===== src/rtl/pipe_perf_monitor.sv =====
// Run-control and performance monitor for the pipelined RISC-V core: counts cycles, stalls,
// flushes, retires and generic events, detects ebreak, drains, and enforces a timeout.
// Optional build macro PIPE_PERF_MON_SAT_EN: saturating counters plus a sticky ovf_o flag.
module pipe_perf_monitor #(
    parameter int unsigned CNT_W        = 32,
    parameter int unsigned NUM_EVT      = 4,
    parameter int unsigned SEL_W        = 2,
    parameter int unsigned DRAIN_CYCLES = 5,
    parameter int unsigned MAX_CYCLES   = 100,
    parameter logic [31:0] EBREAK_WORD  = 32'h00100073
) (
    input  logic               clk_i,
    input  logic               rst_n,
    input  logic               start_i,
    input  logic               clear_i,
    input  logic               stall_i,
    input  logic               flush_i,
    input  logic               retire_i,
    input  logic [NUM_EVT-1:0] evt_i,
    input  logic [31:0]        pc_i,
    input  logic [31:0]        instr_i,
    input  logic               instr_valid_i,
    input  logic [SEL_W-1:0]   evt_sel_i,
    output logic [CNT_W-1:0]   cycle_cnt_o,
    output logic [CNT_W-1:0]   stall_cnt_o,
    output logic [CNT_W-1:0]   flush_cnt_o,
    output logic [CNT_W-1:0]   retire_cnt_o,
    output logic [CNT_W-1:0]   evt_cnt_o,
    output logic [31:0]        ebreak_pc_o,
    output logic [2:0]         state_o,
    output logic               done_o,
    output logic               timeout_o,
    output logic               ovf_o
);

    typedef enum logic [2:0] {
        ST_IDLE    = 3'd0,
        ST_RUN     = 3'd1,
        ST_DRAIN   = 3'd2,
        ST_DONE    = 3'd3,
        ST_TIMEOUT = 3'd4
    } state_e;

    localparam logic [CNT_W-1:0] CNT_ONE = CNT_W'(1);

    state_e           state_q, state_d;
    logic [CNT_W-1:0] cycle_cnt_q, cycle_cnt_d;
    logic [CNT_W-1:0] stall_cnt_q, stall_cnt_d;
    logic [CNT_W-1:0] flush_cnt_q, flush_cnt_d;
    logic [CNT_W-1:0] retire_cnt_q, retire_cnt_d;
    logic [CNT_W-1:0] evt_cnt_q [NUM_EVT];
    logic [CNT_W-1:0] evt_cnt_d [NUM_EVT];
    logic [31:0]      ebreak_pc_q, ebreak_pc_d;
    logic [7:0]       drain_q, drain_d;

    logic active;
    logic ebreak_hit;
    logic timeout_hit;

    function automatic logic [CNT_W-1:0] cnt_inc(input logic [CNT_W-1:0] v);
`ifdef PIPE_PERF_MON_SAT_EN
        return (&v) ? v : v + CNT_ONE;
`else
        return v + CNT_ONE;
`endif
    endfunction

    assign active     = (state_q == ST_RUN) || (state_q == ST_DRAIN);
    assign ebreak_hit = instr_valid_i && (instr_i == EBREAK_WORD);
    // Compared in 64 bits so a MAX_CYCLES wider than the counter can never match by truncation.
    assign timeout_hit = (64'(cycle_cnt_q) + 64'd1) == 64'(MAX_CYCLES);

    always_comb begin
        // NOTE: every variable gets its hold value first so no path through this block infers a latch.
        state_d      = state_q;
        cycle_cnt_d  = cycle_cnt_q;
        stall_cnt_d  = stall_cnt_q;
        flush_cnt_d  = flush_cnt_q;
        retire_cnt_d = retire_cnt_q;
        evt_cnt_d    = evt_cnt_q;
        ebreak_pc_d  = ebreak_pc_q;
        drain_d      = drain_q;

        if (clear_i) begin
            state_d      = ST_IDLE;
            cycle_cnt_d  = '0;
            stall_cnt_d  = '0;
            flush_cnt_d  = '0;
            retire_cnt_d = '0;
            for (int k = 0; k < NUM_EVT; k++) evt_cnt_d[k] = '0;
            ebreak_pc_d  = '0;
            drain_d      = '0;
        end else begin
            if (active) begin
                cycle_cnt_d = cnt_inc(cycle_cnt_q);
                if (flush_i)      flush_cnt_d = cnt_inc(flush_cnt_q);
                else if (stall_i) stall_cnt_d = cnt_inc(stall_cnt_q);
                if (retire_i)     retire_cnt_d = cnt_inc(retire_cnt_q);
                for (int k = 0; k < NUM_EVT; k++) begin
                    if (evt_i[k]) evt_cnt_d[k] = cnt_inc(evt_cnt_q[k]);
                end
            end

            case (state_q)
                ST_IDLE: begin
                    if (start_i) state_d = ST_RUN;
                end
                ST_RUN: begin
                    if (timeout_hit) begin
                        state_d = ST_TIMEOUT;
                    end else if (ebreak_hit) begin
                        ebreak_pc_d = pc_i;
                        drain_d     = 8'(DRAIN_CYCLES);
                        state_d     = ST_DRAIN;
                    end
                end
                ST_DRAIN: begin
                    drain_d = drain_q - 8'd1;
                    if (timeout_hit)          state_d = ST_TIMEOUT;
                    else if (drain_q <= 8'd1) state_d = ST_DONE;
                end
                default: ;
            endcase
        end
    end

    always_ff @(posedge clk_i) begin
        // NOTE: sequential state uses non-blocking assignments so all flops update from pre-edge values.
        if (!rst_n) begin
            state_q      <= ST_IDLE;
            cycle_cnt_q  <= '0;
            stall_cnt_q  <= '0;
            flush_cnt_q  <= '0;
            retire_cnt_q <= '0;
            for (int k = 0; k < NUM_EVT; k++) evt_cnt_q[k] <= '0;
            ebreak_pc_q  <= '0;
            drain_q      <= '0;
        end else begin
            state_q      <= state_d;
            cycle_cnt_q  <= cycle_cnt_d;
            stall_cnt_q  <= stall_cnt_d;
            flush_cnt_q  <= flush_cnt_d;
            retire_cnt_q <= retire_cnt_d;
            evt_cnt_q    <= evt_cnt_d;
            ebreak_pc_q  <= ebreak_pc_d;
            drain_q      <= drain_d;
        end
    end

`ifdef PIPE_PERF_MON_SAT_EN
    logic ovf_q, ovf_d;

    // Any increment attempted on an all-ones counter marks the run as overflowed.
    always_comb begin
        ovf_d = ovf_q;
        if (clear_i) begin
            ovf_d = 1'b0;
        end else if (active) begin
            if (&cycle_cnt_q)                           ovf_d = 1'b1;
            if (flush_i && (&flush_cnt_q))              ovf_d = 1'b1;
            if (!flush_i && stall_i && (&stall_cnt_q))  ovf_d = 1'b1;
            if (retire_i && (&retire_cnt_q))            ovf_d = 1'b1;
            for (int k = 0; k < NUM_EVT; k++) begin
                if (evt_i[k] && (&evt_cnt_q[k]))        ovf_d = 1'b1;
            end
        end
    end

    always_ff @(posedge clk_i) begin
        if (!rst_n) ovf_q <= 1'b0;
        else        ovf_q <= ovf_d;
    end

    assign ovf_o = ovf_q;
`else
    assign ovf_o = 1'b0;
`endif

    always_comb begin
        evt_cnt_o = '0;
        for (int k = 0; k < NUM_EVT; k++) begin
            if (32'(evt_sel_i) == 32'(k)) evt_cnt_o = evt_cnt_q[k];
        end
    end

    assign cycle_cnt_o  = cycle_cnt_q;
    assign stall_cnt_o  = stall_cnt_q;
    assign flush_cnt_o  = flush_cnt_q;
    assign retire_cnt_o = retire_cnt_q;
    assign ebreak_pc_o  = ebreak_pc_q;
    assign state_o      = state_q;
    assign done_o       = (state_q == ST_DONE) || (state_q == ST_TIMEOUT);
    assign timeout_o    = (state_q == ST_TIMEOUT);

endmodule


===== config.mk =====
export PLATFORM = asap7
export DESIGN_NAME = pipe_perf_monitor
export DESIGN_NICKNAME = d
export VERILOG_FILES = /design/src/rtl/pipe_perf_monitor.sv
export SDC_FILE = /design/constraint.sdc
export NUM_CORES = 1
export LEC_CHECK = 0
export BUFFER_PORTS_ARGS = -buffer_cell BUFx4_ASAP7_75t_R
export CAP_MARGIN = 20
export CORE_ASPECT_RATIO = 2
export CORE_UTILIZATION = 64
export CORNER = TC
export CTS_BUF_LIST = BUFx4_ASAP7_75t_R BUFx8_ASAP7_75t_R
export DETAILED_ROUTE_END_ITERATION = 12
export GPL_TIMING_DRIVEN = 0
export PLACE_DENSITY = 0.95
export SLEW_MARGIN = 20
export SYNTH_ARGS = -nofsm -noshare
export SYNTH_HDL_FRONTEND = slang
export SYNTH_SLANG_ARGS = --single-unit
export TNS_END_PERCENT = 5

===== constraint.sdc =====
# times in ps, capacitances in fF
create_clock -name clk_i -period 1070 [get_ports clk_i]
set_input_delay 107 -clock clk_i [delete_from_list [all_inputs] [get_ports clk_i]]
set_output_delay 107 -clock clk_i [all_outputs]
set_load 5 [all_outputs]

## Word level (Yosys, flattened, before mapping)

Cells that the tools add are included.

| storage, ports and cells | value |
|---|---|
| output and inout port bits | 198 |
| input port bits | 78 |
| logic and storage cells | 70 |
| register bits after elaboration | 299 |

| operators by class | value |
|---|---|
| add/sub/neg operators | 10 |
| reductions and logical operators | 18 |
| multiplexer cells | 13 |
| order comparisons | 1 |
| bitwise logic cells | 3 |
| eq/ne operators | 14 |

Operator list:

| operator | number |
|---|---|
| adder 32 x 1 -> 32 bit (second input constant) | 8 |
| two-way mux 32 bit | 4 |
| adder 32 x 1 -> 33 bit (second input constant) | 1 |
| equality test 33 x 7 -> 1 bit (second input constant) | 1 |
| equality test 32 x 21 -> 1 bit (second input constant) | 1 |
| two-way mux 8 bit | 2 |
| case mux 8 bit (2 select lines) | 1 |
| two-way mux 3 bit | 5 |
| AND reduction 2 bit | 6 |
| case mux 3 bit (3 select lines) | 1 |
| AND reduction 3 bit | 3 |
| less-or-equal comparator 8 x 1 -> 1 bit (second input constant) | 1 |
| subtractor 8 x 1 -> 8 bit (second input constant) | 1 |
| equality test 3 x 2 -> 1 bit (second input constant) | 2 |
| != test 2 bit (second input constant) | 3 |
| equality test 2 bit (second input constant) | 2 |
| AND reduction 4 bit | 1 |
| equality test 3 x 1 -> 1 bit (second input constant) | 1 |
| equality test 3 bit (second input constant) | 1 |
| zero test 3 bit | 1 |
| != test 3 x 2 -> 1 bit (second input constant) | 1 |
| != test 3 bit (second input constant) | 1 |
| inverter 1 bit | 3 |
| nonzero test 3 bit | 1 |
| 6 further kinds | 7 |

## Logic depth before layout (Yosys ltp)

Gate-level depths: netlist (run 1).

| logic depth | value |
|---|---|
| depth in word-level cells | 5 |
| depth in mapped cells | 12 |
| mapped depth without buffers | 8 |

## Worst setup path after synthesis (run 1)

No wires, ideal clock.

| timing | value |
|---|---|
| kind | register to register |
| start point | register state_q[1] (netlist: state_o[1]) |
| end point | register evt_cnt_q[95] in the netlist's numbering |
| required time | 1052.8 ps |
| setup time | 17.2 ps |
| stages on the path, launching flop included | 11 |
| arrival time | 484.2 ps |
| buffers on the path | 2 |
| clock period less this slack | 501.4 ps |
| setup slack | 568.6 ps |
| cells stage by stage | DFFHQNx1 XNOR2x1 BUFx3 OR5x1 OR5x1 OR5x1 BUFx2 OR3x1 OR5x1 XOR2x2 AND2x2 |

| between the ends | value |
|---|---|
| longest elaborated chain between the ends | 3 |
| elaborated cells on any way between the ends | 4 |
| those cells by class | eq/ne: 2; reduce/logical: 2 |

RTL lines:

| item | line | source |
|---|---|---|
| start, declared | 46 | `state_e state_q, state_d;` |
| start signal, assigned | 139 | `state_q <= state_d;` |
| equality test 3 x 1 -> 1 bit / equality test 3 x 2 -> 1 bit (equally long branches) | 68 | `assign active = (state_q == ST_RUN) \|\| (state_q == ST_DRAIN);` |
| logical OR 1 bit (*) | 68 |  |
| AND reduction 2 bit (no line) (*) | n/a |  |
| end signal, assigned | 144 | `evt_cnt_q <= evt_cnt_d;` |
| end, declared | 51 | `logic [CNT_W-1:0] evt_cnt_q [NUM_EVT];` |

Every way passes the cells marked *; elsewhere a longest branch is shown, timed or not.
A chain may end at the register's enable or synchronous reset.

## Final worst setup path (run 1)

Ends and elaborated chain as after synthesis.

==> metrics.yaml, run 1 <==
drt_iter0_markers: 371
final_area_um2: 271
path_delay_family: "simple AND/OR/NAND/NOR gates"
worstPathRequired_ps: 1142
cp_common_cell: "OR5x1"
synth_fp_nets: 1957
viasPerCell: 7.47
skew_ps: 6.38
finalHoldViolations: 0
path_max_fanout: 10
whs_ps: 57.7
cts_max_level: 1
clk_latency_ps: 86
num_io_pins: 276
start_kind: "register"
cts_buffer_depth: 3
criticalPathCategory: "register to register"
netlist_area_um2: 229
drtAntennaViolNets: 0
wl_per_cell_um: 2.33
critPathBufInv: 2
start_util: 0.649
cts_setup_buffers: 0
outcome: "finished, final reports clean"
diodes: 0
postSynthAreaPerCell_um2: 0.122
p_leak_uw: 0.284
cts.repair.resized: 0
ys_seq_elements: 299
drive_above_1_share: 0.342
reg2reg_to: "evt_cnt_q[95]$_SDFFE_PP0P_"
postCtsHoldBufs: 0
grt_pass1_wl_mm: 8.61
globalplace.congestion: 0.610
area_delta_synth_final_pct: 18.3
end_kind: "register"
core_um2: 353
dr_total_vias: 18000
drc: 0
reg2reg_depth: 10
numCtsBuffers: 31
placed_area_um2: 262
die_h_um: 28.7
track_usage: 0.150
routed_wl_mm: 5.60
die-area_um2: 442
m2_length_mm: 1.56
crit_chain: "XNOR2x1, BUFx3, OR5x1, OR5x1, OR5x1, BUFx2, OR3x1, OR5x1, XOR2x2, AND2x2"
max_slew_margin: 0.740
clkSinkCount: 299
grt.overflow.total: 0
yosys_warnings: 1
wl_m4_um: 614
syn-instance-count: 1879
slew_violations: 0
irDropWorstVdd_mv: 0.995
worst-slew-pin-transition_ps: 83.2
fp-row-count: 98
nets: 2263
r2r_start: "state_o[1]$_SDFFE_PP0P_"
clk_pin_slew_ps: 17
setup_viol: 0
ys_seq_area_frac: 0.381
period_share: 0.515
powerDensity_mw_per_mm2: 2380
routed-wl-m3_mm: 3.15
ys.flop_type: "DFFHQNx1"
tns_ps: 0
grt_pass1_vias: 17500
maxCapViolations: 0
slowest_delay_ps: 75
cts_root_buf: "BUFx8"
cts_tree: "built"
hp-class: "input pin to register"
slowest_stage: "DFFHQNx1"
fmax_mhz: 1810
die_x_um: 15.4
cp_data_arrival_time_ps: 624
reg2reg_slack_ps: 518
min_to: "ebreak_pc_o[18]$_SDFFE_PP0P_"
synthArstFlopShare: 0
hold_depth: 4
place_hpwl_mm: 4.33
rsz0062_at_grt: "no"
synth.distinct_cells: 33
dr.pass1.iters: 4
min_period_ps: 552
hold_path_startpoint: "pc_i[18]"
grt_start_max_net_pins: 15
final_core_utilization: 0.767
numPortBuffers: 273
## power breakdown
part	leakage, uW	internal [uW]	switching [uW]
registers	0.0654	333	1.39
logic	0.207	22.0	28.9
clock network	0.0111	143	117
## cell families after synthesis
| family | share of synthesized area |
|---|---|
| buffers and inverters | 0.0819 |
| DFF | 0.381 |
| xor gates and xnor gates | 0.0751 |
| AOI/OAI and AO/OA | 0.127 |
| and+or+nand+nor | 0.335 |
| other | 0.000191 |
## stage by stage
| stage | total power, uW | setup slack (ps) | instances |
|---|---|---|---|
| 6_report | 645 | 518 | 2405 |
| 3_3_place_gp | 396 | 521 | 2348 |
| 2_1_floorplan | 378 | 569 | 1879 |
| 4_1_cts | 645 | 524 | 2405 |
| 3_5_place_dp | 396 | 519 | 2348 |
| 5_1_grt | 656 | 508 | 2405 |
## layout make-up
cell class	instances	area, um^2
Multi-Input combinational cell	1211	123
Clock inverter	7	0.452
Sequential cell	299	87.2
Inverter	279	12.2
Fill cell	1575	82.1
Clock buffer	50	7.95
Tap cell	196	5.72
Tie cell	1	0.0437
Buffer	89	6.53
Timing Repair Buffer	273	27.9
## synth_stat cells, types with 4 or more instances
cell,number,area share
DFFHQNx1,299,0.38
INVx1,279,0.053
OR3x1,164,0.063
NAND2x1,160,0.061
AND3x1,149,0.057
AND2x2,103,0.039
OAI21x1,94,0.048
AO21x1,86,0.033
BUFx2,86,0.027
XNOR2x2,80,0.056
OR4x1,76,0.034
OR5x1,61,0.031
OR2x2,59,0.023
NOR2x1,51,0.019
OA211x2,46,0.023
XOR2x2,25,0.018
OA21x2,13,0.0058
AND4x1,8,0.0036
AO32x1,8,0.0041
OA22x2,6,0.0038
AOI21x1,4,0.0020
## worst min-delay path, delay by kind of cell
| kind | cells | cell delay, ps |
|---|---|---|
| and+or+nand+nor | 1 | 15 |
| AOI/OAI and AO/OA | 1 | 8 |
| buffers and inverters | 2 | 29 |
## sequential cells by signal, summed over array words and instances (netlist names)
register      cells
stall_cnt_o      32
retire_cnt_o     32
evt_cnt_q       128
drain_q           8
cycle_cnt_o      32
flush_cnt_o      32
ebreak_pc_o      32
state_o           3
## how the worst max path moves through the flow
stage,from,endpoint,cells after the start
3_3_place_gp,evt_i[1],evt_cnt_q[95]$_SDFFE_PP0P_,10
6_report,state_o[1]$_SDFFE_PP0P_,evt_cnt_q[95]$_SDFFE_PP0P_,10
3_5_place_dp,evt_i[1],evt_cnt_q[95]$_SDFFE_PP0P_,10
5_1_grt,state_o[1]$_SDFFE_PP0P_,evt_cnt_q[95]$_SDFFE_PP0P_,10
4_1_cts,state_o[1]$_SDFFE_PP0P_,evt_cnt_q[95]$_SDFFE_PP0P_,10
2_1_floorplan,state_o[1]$_SDFFE_PP0P_,evt_cnt_q[95]$_SDFFE_PP0P_,10
## placed cells by master, fill, tap and decap left out, types with 2 or more instances in the layout
cell / Yosys / routed
DFFHQNx1: 299 / 299
BUFx4: 0 / 284
INVx1: 279 / 279
OR3x1: 164 / 164
NAND2x1: 160 / 160
AND3x1: 149 / 149
AND2x2: 103 / 103
OAI21x1: 94 / 94
BUFx2: 86 / 86
AO21x1: 86 / 86
XNOR2x2: 80 / 80
OR4x1: 76 / 76
OR5x1: 61 / 61
OR2x2: 59 / 59
NOR2x1: 51 / 51
OA211x2: 46 / 46
BUFx8: 0 / 39
XOR2x2: 25 / 25
OA21x2: 13 / 13
AND4x1: 8 / 8
AO32x1: 8 / 8
OA22x2: 6 / 6
AOI21x1: 4 / 4
INVx2: 0 / 4
BUFx3: 3 / 3
NOR3x1: 3 / 3
AND5x1: 3 / 3
AOI211x1: 3 / 3
INVx3: 0 / 3
XNOR2x1: 2 / 2
AOI22x1: 2 / 2
## per-layer routing
metal | global-route usage | vias up | share of wire
M1 | - | 6921 | -
M2 | 0.269 | 9562 | 0.28
M3 | 0.357 | 1235 | 0.56
M4 | 0.0453 | 253 | 0.11
M5 | 0.0480 | 0 | 0.049
M6 | 0 | 0 | 0
M7 | 0 | - | 0
Note: power is estimated with default switching activity, not from simulation.
==> run 2: changes to the inputs <==
- CORE_UTILIZATION: 64 -> 59
- PLACE_DENSITY: 0.95 -> 0.94
- clock period: 1070 -> 540 ps (I/O delays scaled with it)
==> run 2 against run 1 <==
  * Critical path depth increased by 1
  * Total power rose by 97%
  * Highest routed layer unchanged
  * Largest power group unchanged
  * Core utilization is 5.7 points lower
  * Largest cell class unchanged
  * Sequential power grew 99%
==> metrics.yaml, run 2 (synthesized netlist as in run 1, its figures left out) <==
ff_latch_area_um2: 87.2
drtAntennaViolNets: 0
fp-row-count: 102
cts_max_level: 1
area_delta_synth_final_pct: 18.6
cts_buffer_depth: 3
drt_iter0_markers: 420
slew_violations: 0
min_period_ps: 530
fillCellCount: 1758
worstPathRequired_ps: 613
final_common_cell: "DFFHQNx1"
finalHoldViolations: 0
criticalPathCategory: "register to register"
num_io_pins: 276
multi_input_area_um2: 123
drive_above_1_share: 0.343
maxCapViolations: 0
wl_m4_um: 623
outcome: "finished, final reports clean"
largest_reg_flops: 128
clk_latency_ps: 88
wl_per_cell_um: 2.31
setup_viol: 0
worst-slew-pin-transition_ps: 66.5
start_util: 0.599
clk_pin_slew_ps: 17
grt_pass1_wl_mm: 8.52
dr_total_vias: 17800
hp-class: "input pin to register"
die-area_um2: 475
die_h_um: 29.9
max_slew_margin: 0.792
skew_ps: 6.79
track_usage: 0.138
irDropWorstVdd_mv: 2.06
path_max_fanout: 10
final_area_um2: 271
powerDensity_mw_per_mm2: 4690
core_um2: 382
placed_area_um2: 263
tns_ps: 0
end_kind: "register"
fmax_mhz: 1890
dr.pass1.iters: 4
cp_data_arrival_time_ps: 603
clkSinkCount: 299
grt_pass1_vias: 17400
m2_length_mm: 1.58
viasPerCell: 7.37
grt_start_max_net_pins: 16
diodes: 0
routed-wl-m3_mm: 3.15
cts_tree: "built"
largest_register: "evt_cnt_q"
die_x_um: 15.9
cts_root_buf: "BUFx8"
globalplace.congestion: 0.601
numPortBuffers: 273
nets: 2266
numCtsBuffers: 31
period_share: 0.981
start_kind: "register"
routed_wl_mm: 5.56
p_leak_uw: 0.284
grt.overflow.total: 0
rsz0062_at_grt: "no"
drc: 0
place_hpwl_mm: 4.33
layout_common_cells: "DFFHQNx1, BUFx4, INVx1"
-- run 2: cell count changes in the layout (fill, tap and decap cells not counted) --
cell,change
AND3x1,-1
AND3x2,+1
AND5x1,-1
AND5x2,+1
BUFx3,+3
DFFHQNx1,-1
DFFHQNx2,+1
INVx2,-2
INVx3,-1
-- run 2: cell type report --
cell class | instances | share of cell area
Tie cell | 1 | 0.000161
Clock inverter | 4 | 0.000967
Multi-Input combinational cell | 1211 | 0.454
Timing Repair Buffer | 276 | 0.104
Buffer | 89 | 0.0241
Clock buffer | 50 | 0.0293
Sequential cell | 299 | 0.321
Tap cell | 204 | 0.0219
Inverter | 279 | 0.0450
-- run 2: stage by stage --
stage | instances | power, uW | utilization | hold WS [ps] | setup slack (ps)
2_1_floorplan | 1879 | 749 | - | 66.2 | 38.6
3_3_place_gp | 2356 | 784 | 0.687 | 67.2 | -3.82
3_5_place_dp | 2356 | 785 | 0.687 | 68.8 | -5.56
4_1_cts | 2411 | 1270 | 0.709 | 1.83 | 7.25
5_1_grt | 2413 | 1300 | 0.710 | 1.12 | 1.58
6_report | 2413 | 1270 | 0.710 | 4.53 | 10.3
-- run 2: worst max-delay path: stages, from the launching register on --
cell	delay, ps
DFFHQNx1	49
BUFx3	27
XNOR2x1	25
BUFx3	30
OR5x1	66
OR5x1	57
OR5x1	59
BUFx2	37
OR3x1	48
OR5x1	59
XOR2x2	38
AND2x2	19
-- run 2: worst paths after layout --
| check | slack, ps | cells past startpoint | end | from |
|---|---|---|---|---|
| worst min-delay path | 5 | 4 | ebreak_pc_o[12]$_SDFFE_PP0P_ | pc_i[12] |
| worst max-delay path | 10 | 11 | evt_cnt_q[95]$_SDFFE_PP0P_ | state_o[0]$_SDFFE_PP0P_ |
| worst min register to register | 69 | 2 | evt_cnt_q[98]$_SDFFE_PP0P_ | evt_cnt_q[97]$_SDFFE_PP0P_ |
| worst max register to register | 10 | 11 | evt_cnt_q[95]$_SDFFE_PP0P_ | state_o[0]$_SDFFE_PP0P_ |
-- run 2: timing repair --
item	in CTS	in global routing
cloned	0	0
endpoints found under the setup margin	1	32
pin swaps	2	1
resized for setup	1	2
setup buffers	1	2
hold buffers	0	0
-- run 2: power by group --
group          switching [uW]  leakage (uW)  internal (uW)  total (uW)
sequential               2.70        0.0654            660         663
clock                     228        0.0109            281         510
combinational            57.6         0.208           43.7         101
-- run 2: layer usage --
metal	up-vias	track usage	share of wire
M1	6924	-	-
M6	0	0	0
M7	-	0	0
M3	1220	0.332	0.57
M2	9418	0.247	0.28
M5	0	0.0385	0.039
M4	222	0.0419	0.11
==> run 3: changes to the inputs <==
- CORE_UTILIZATION: 59 -> 30
- PLACE_DENSITY: 0.94 -> 0.59
- REMOVE_ABC_BUFFERS: default -> 1
==> run 3 against run 2 <==
  * Final area is 2.9% higher
  * Final cell count increased by 3.5%
  * First-iteration DRC count is 23% lower
  * Global-route usage shrank 6.4 points
  * Fmax increased by 0.31%
  * Via count decreased by 5.2%
  * Die area is 86% higher
  * Core utilization shrank 34 points
  * Critical path depth decreased by 3
  * Critical endpoint is now evt_cnt_q[59]$_SDFFE_PP0P_
  * Highest routed layer unchanged
==> metrics.yaml, run 3 (synthesized netlist as in run 1, its figures left out) <==
irDropWorstVdd_mv: 2.04
powerDensity_mw_per_mm2: 4830
rsz0062_at_grt: "no"
drc: 0
setup_ws_ps: 11.9
maxCapViolations: 0
worstPathRequired_ps: 610
diodes: 0
grt_pass1_wl_mm: 8.49
slew_violations: 0
max_slew_margin: 0.445
cp_data_arrival_time_ps: 598
drtAntennaViolNets: 0
worst-slew-pin-transition_ps: 178
largest_reg_flops: 128
drive_above_1_share: 0.348
clk_latency_ps: 87
place_ws_ps: -80.9
globalplace.congestion: 0.564
p_leak_uw: 0.296
area_delta_synth_final_pct: 21.9
period_share: 0.978
hold_depth: 3
final_area_um2: 279
numCtsBuffers: 37
dr.pass1.iters: 4
fillCellCount: 3566
criticalPathCategory: "register to register"
nets: 2260
layout_common_cells: "DFFHQNx1, BUFx4, INVx1"
cts_root_buf: "BUFx8"
wl_per_cell_um: 2.18
viasPerCell: 6.75
fmax_mhz: 1890
skew_ps: 7.47
cts_max_level: 2
die-area_um2: 884
track_usage: 0.0734
routed_wl_mm: 5.44
grt_pass1_vias: 16800
finalHoldViolations: 0
power_uw: 1350
die_h_um: 41.1
reg2reg_depth: 8
grt.overflow.total: 0
end_kind: "register"
cts_buffer_depth: 3
path_max_fanout: 11
final_common_cell: "DFFHQNx1"
place_hpwl_mm: 4.09
hp-class: "input pin to register"
min_period_ps: 528
placed_area_um2: 264
dr_total_vias: 16900
die_x_um: 21.5
drt_iter0_markers: 323
largest_register: "evt_cnt_q"
clkSinkCount: 299
setup_viol: 0
clk_pin_slew_ps: 17
start_util: 0.302
outcome: "finished, final reports clean"
core_um2: 758
whs_ps: 13.2
numPortBuffers: 274
num_io_pins: 276
fp-row-count: 144
grt_start_max_net_pins: 129
cts_tree: "built"
start_kind: "register"
## run 3: final timing paths
path                                                     end                          from  slack (ps)
worst min-delay path              evt_cnt_q[96]$_SDFFE_PP0P_                      evt_i[0]          13
worst min register to register  stall_cnt_o[31]$_SDFFE_PP0P_  stall_cnt_o[31]$_SDFFE_PP0P_          67
worst max register to register    evt_cnt_q[59]$_SDFFE_PP0P_       state_o[1]$_SDFFE_PP0P_          12
worst max-delay path              evt_cnt_q[59]$_SDFFE_PP0P_       state_o[1]$_SDFFE_PP0P_          12
## run 3: per-stage QoR
stage | setup TNS [ps] | utilization | std cells
floorplan | -1433 | - | 1790
global placement | -50049 | 0.341 | 2352
detailed placement | -1455 | 0.348 | 2375
CTS | 0 | 0.366 | 2486
global route | 0 | 0.368 | 2497
finish | 0 | 0.368 | 2497
## run 3: repair_timing
item	4_1_cts	5_1_grt
gates cloned	0	0
resized for setup	12	3
pin swaps	4	4
hold buffers	32	0
setup buffers	13	9
hold endpoints to repair	32	0
setup endpoints to repair	37	9
## run 3: final cells by class
class | instances | area [um^2] | share of cell area
Inverter | 279 | 12.2 | 0.0438
Tie cell | 1 | 0.0437 | 0.000157
Multi-Input combinational cell | 1211 | 123 | 0.442
Tap cell | 288 | 8.40 | 0.0301
Clock buffer | 56 | 9.07 | 0.0325
Clock inverter | 10 | 0.714 | 0.00256
Timing Repair Buffer | 353 | 38.1 | 0.136
Sequential cell | 299 | 87.2 | 0.313
## run 3: per-layer routing
layer / part of all wire / wire (um) / global-route usage / up-vias
M1: - / - / - / 6920
M2: 0.34 / 1870 / 0.139 / 9070
M3: 0.53 / 2890 / 0.164 / 726
M4: 0.093 / 504 / 0.0326 / 151
M5: 0.031 / 171 / 0.0187 / 0
M6: 0 / 0 / 0 / 0
M7: 0 / 0 / 0 / -
## run 3: where the power goes
part	switching [uW]	total [uW]	leakage, uW	internal, uW
sequential	2.97	664	0.0656	661
clock	252	578	0.0129	326
combinational	54.5	106	0.218	50.8
total	310	1350	0.296	1040
## run 3: worst max-delay path, stage by stage, from the launching register on
cell and delay (ps):
DFFHQNx2 70, XNOR2x2 53, OR5x1 65, OR5x1 68, OR5x1 72, OR4x2 71, OR5x1 54, XOR2x2 35
AND2x2 19
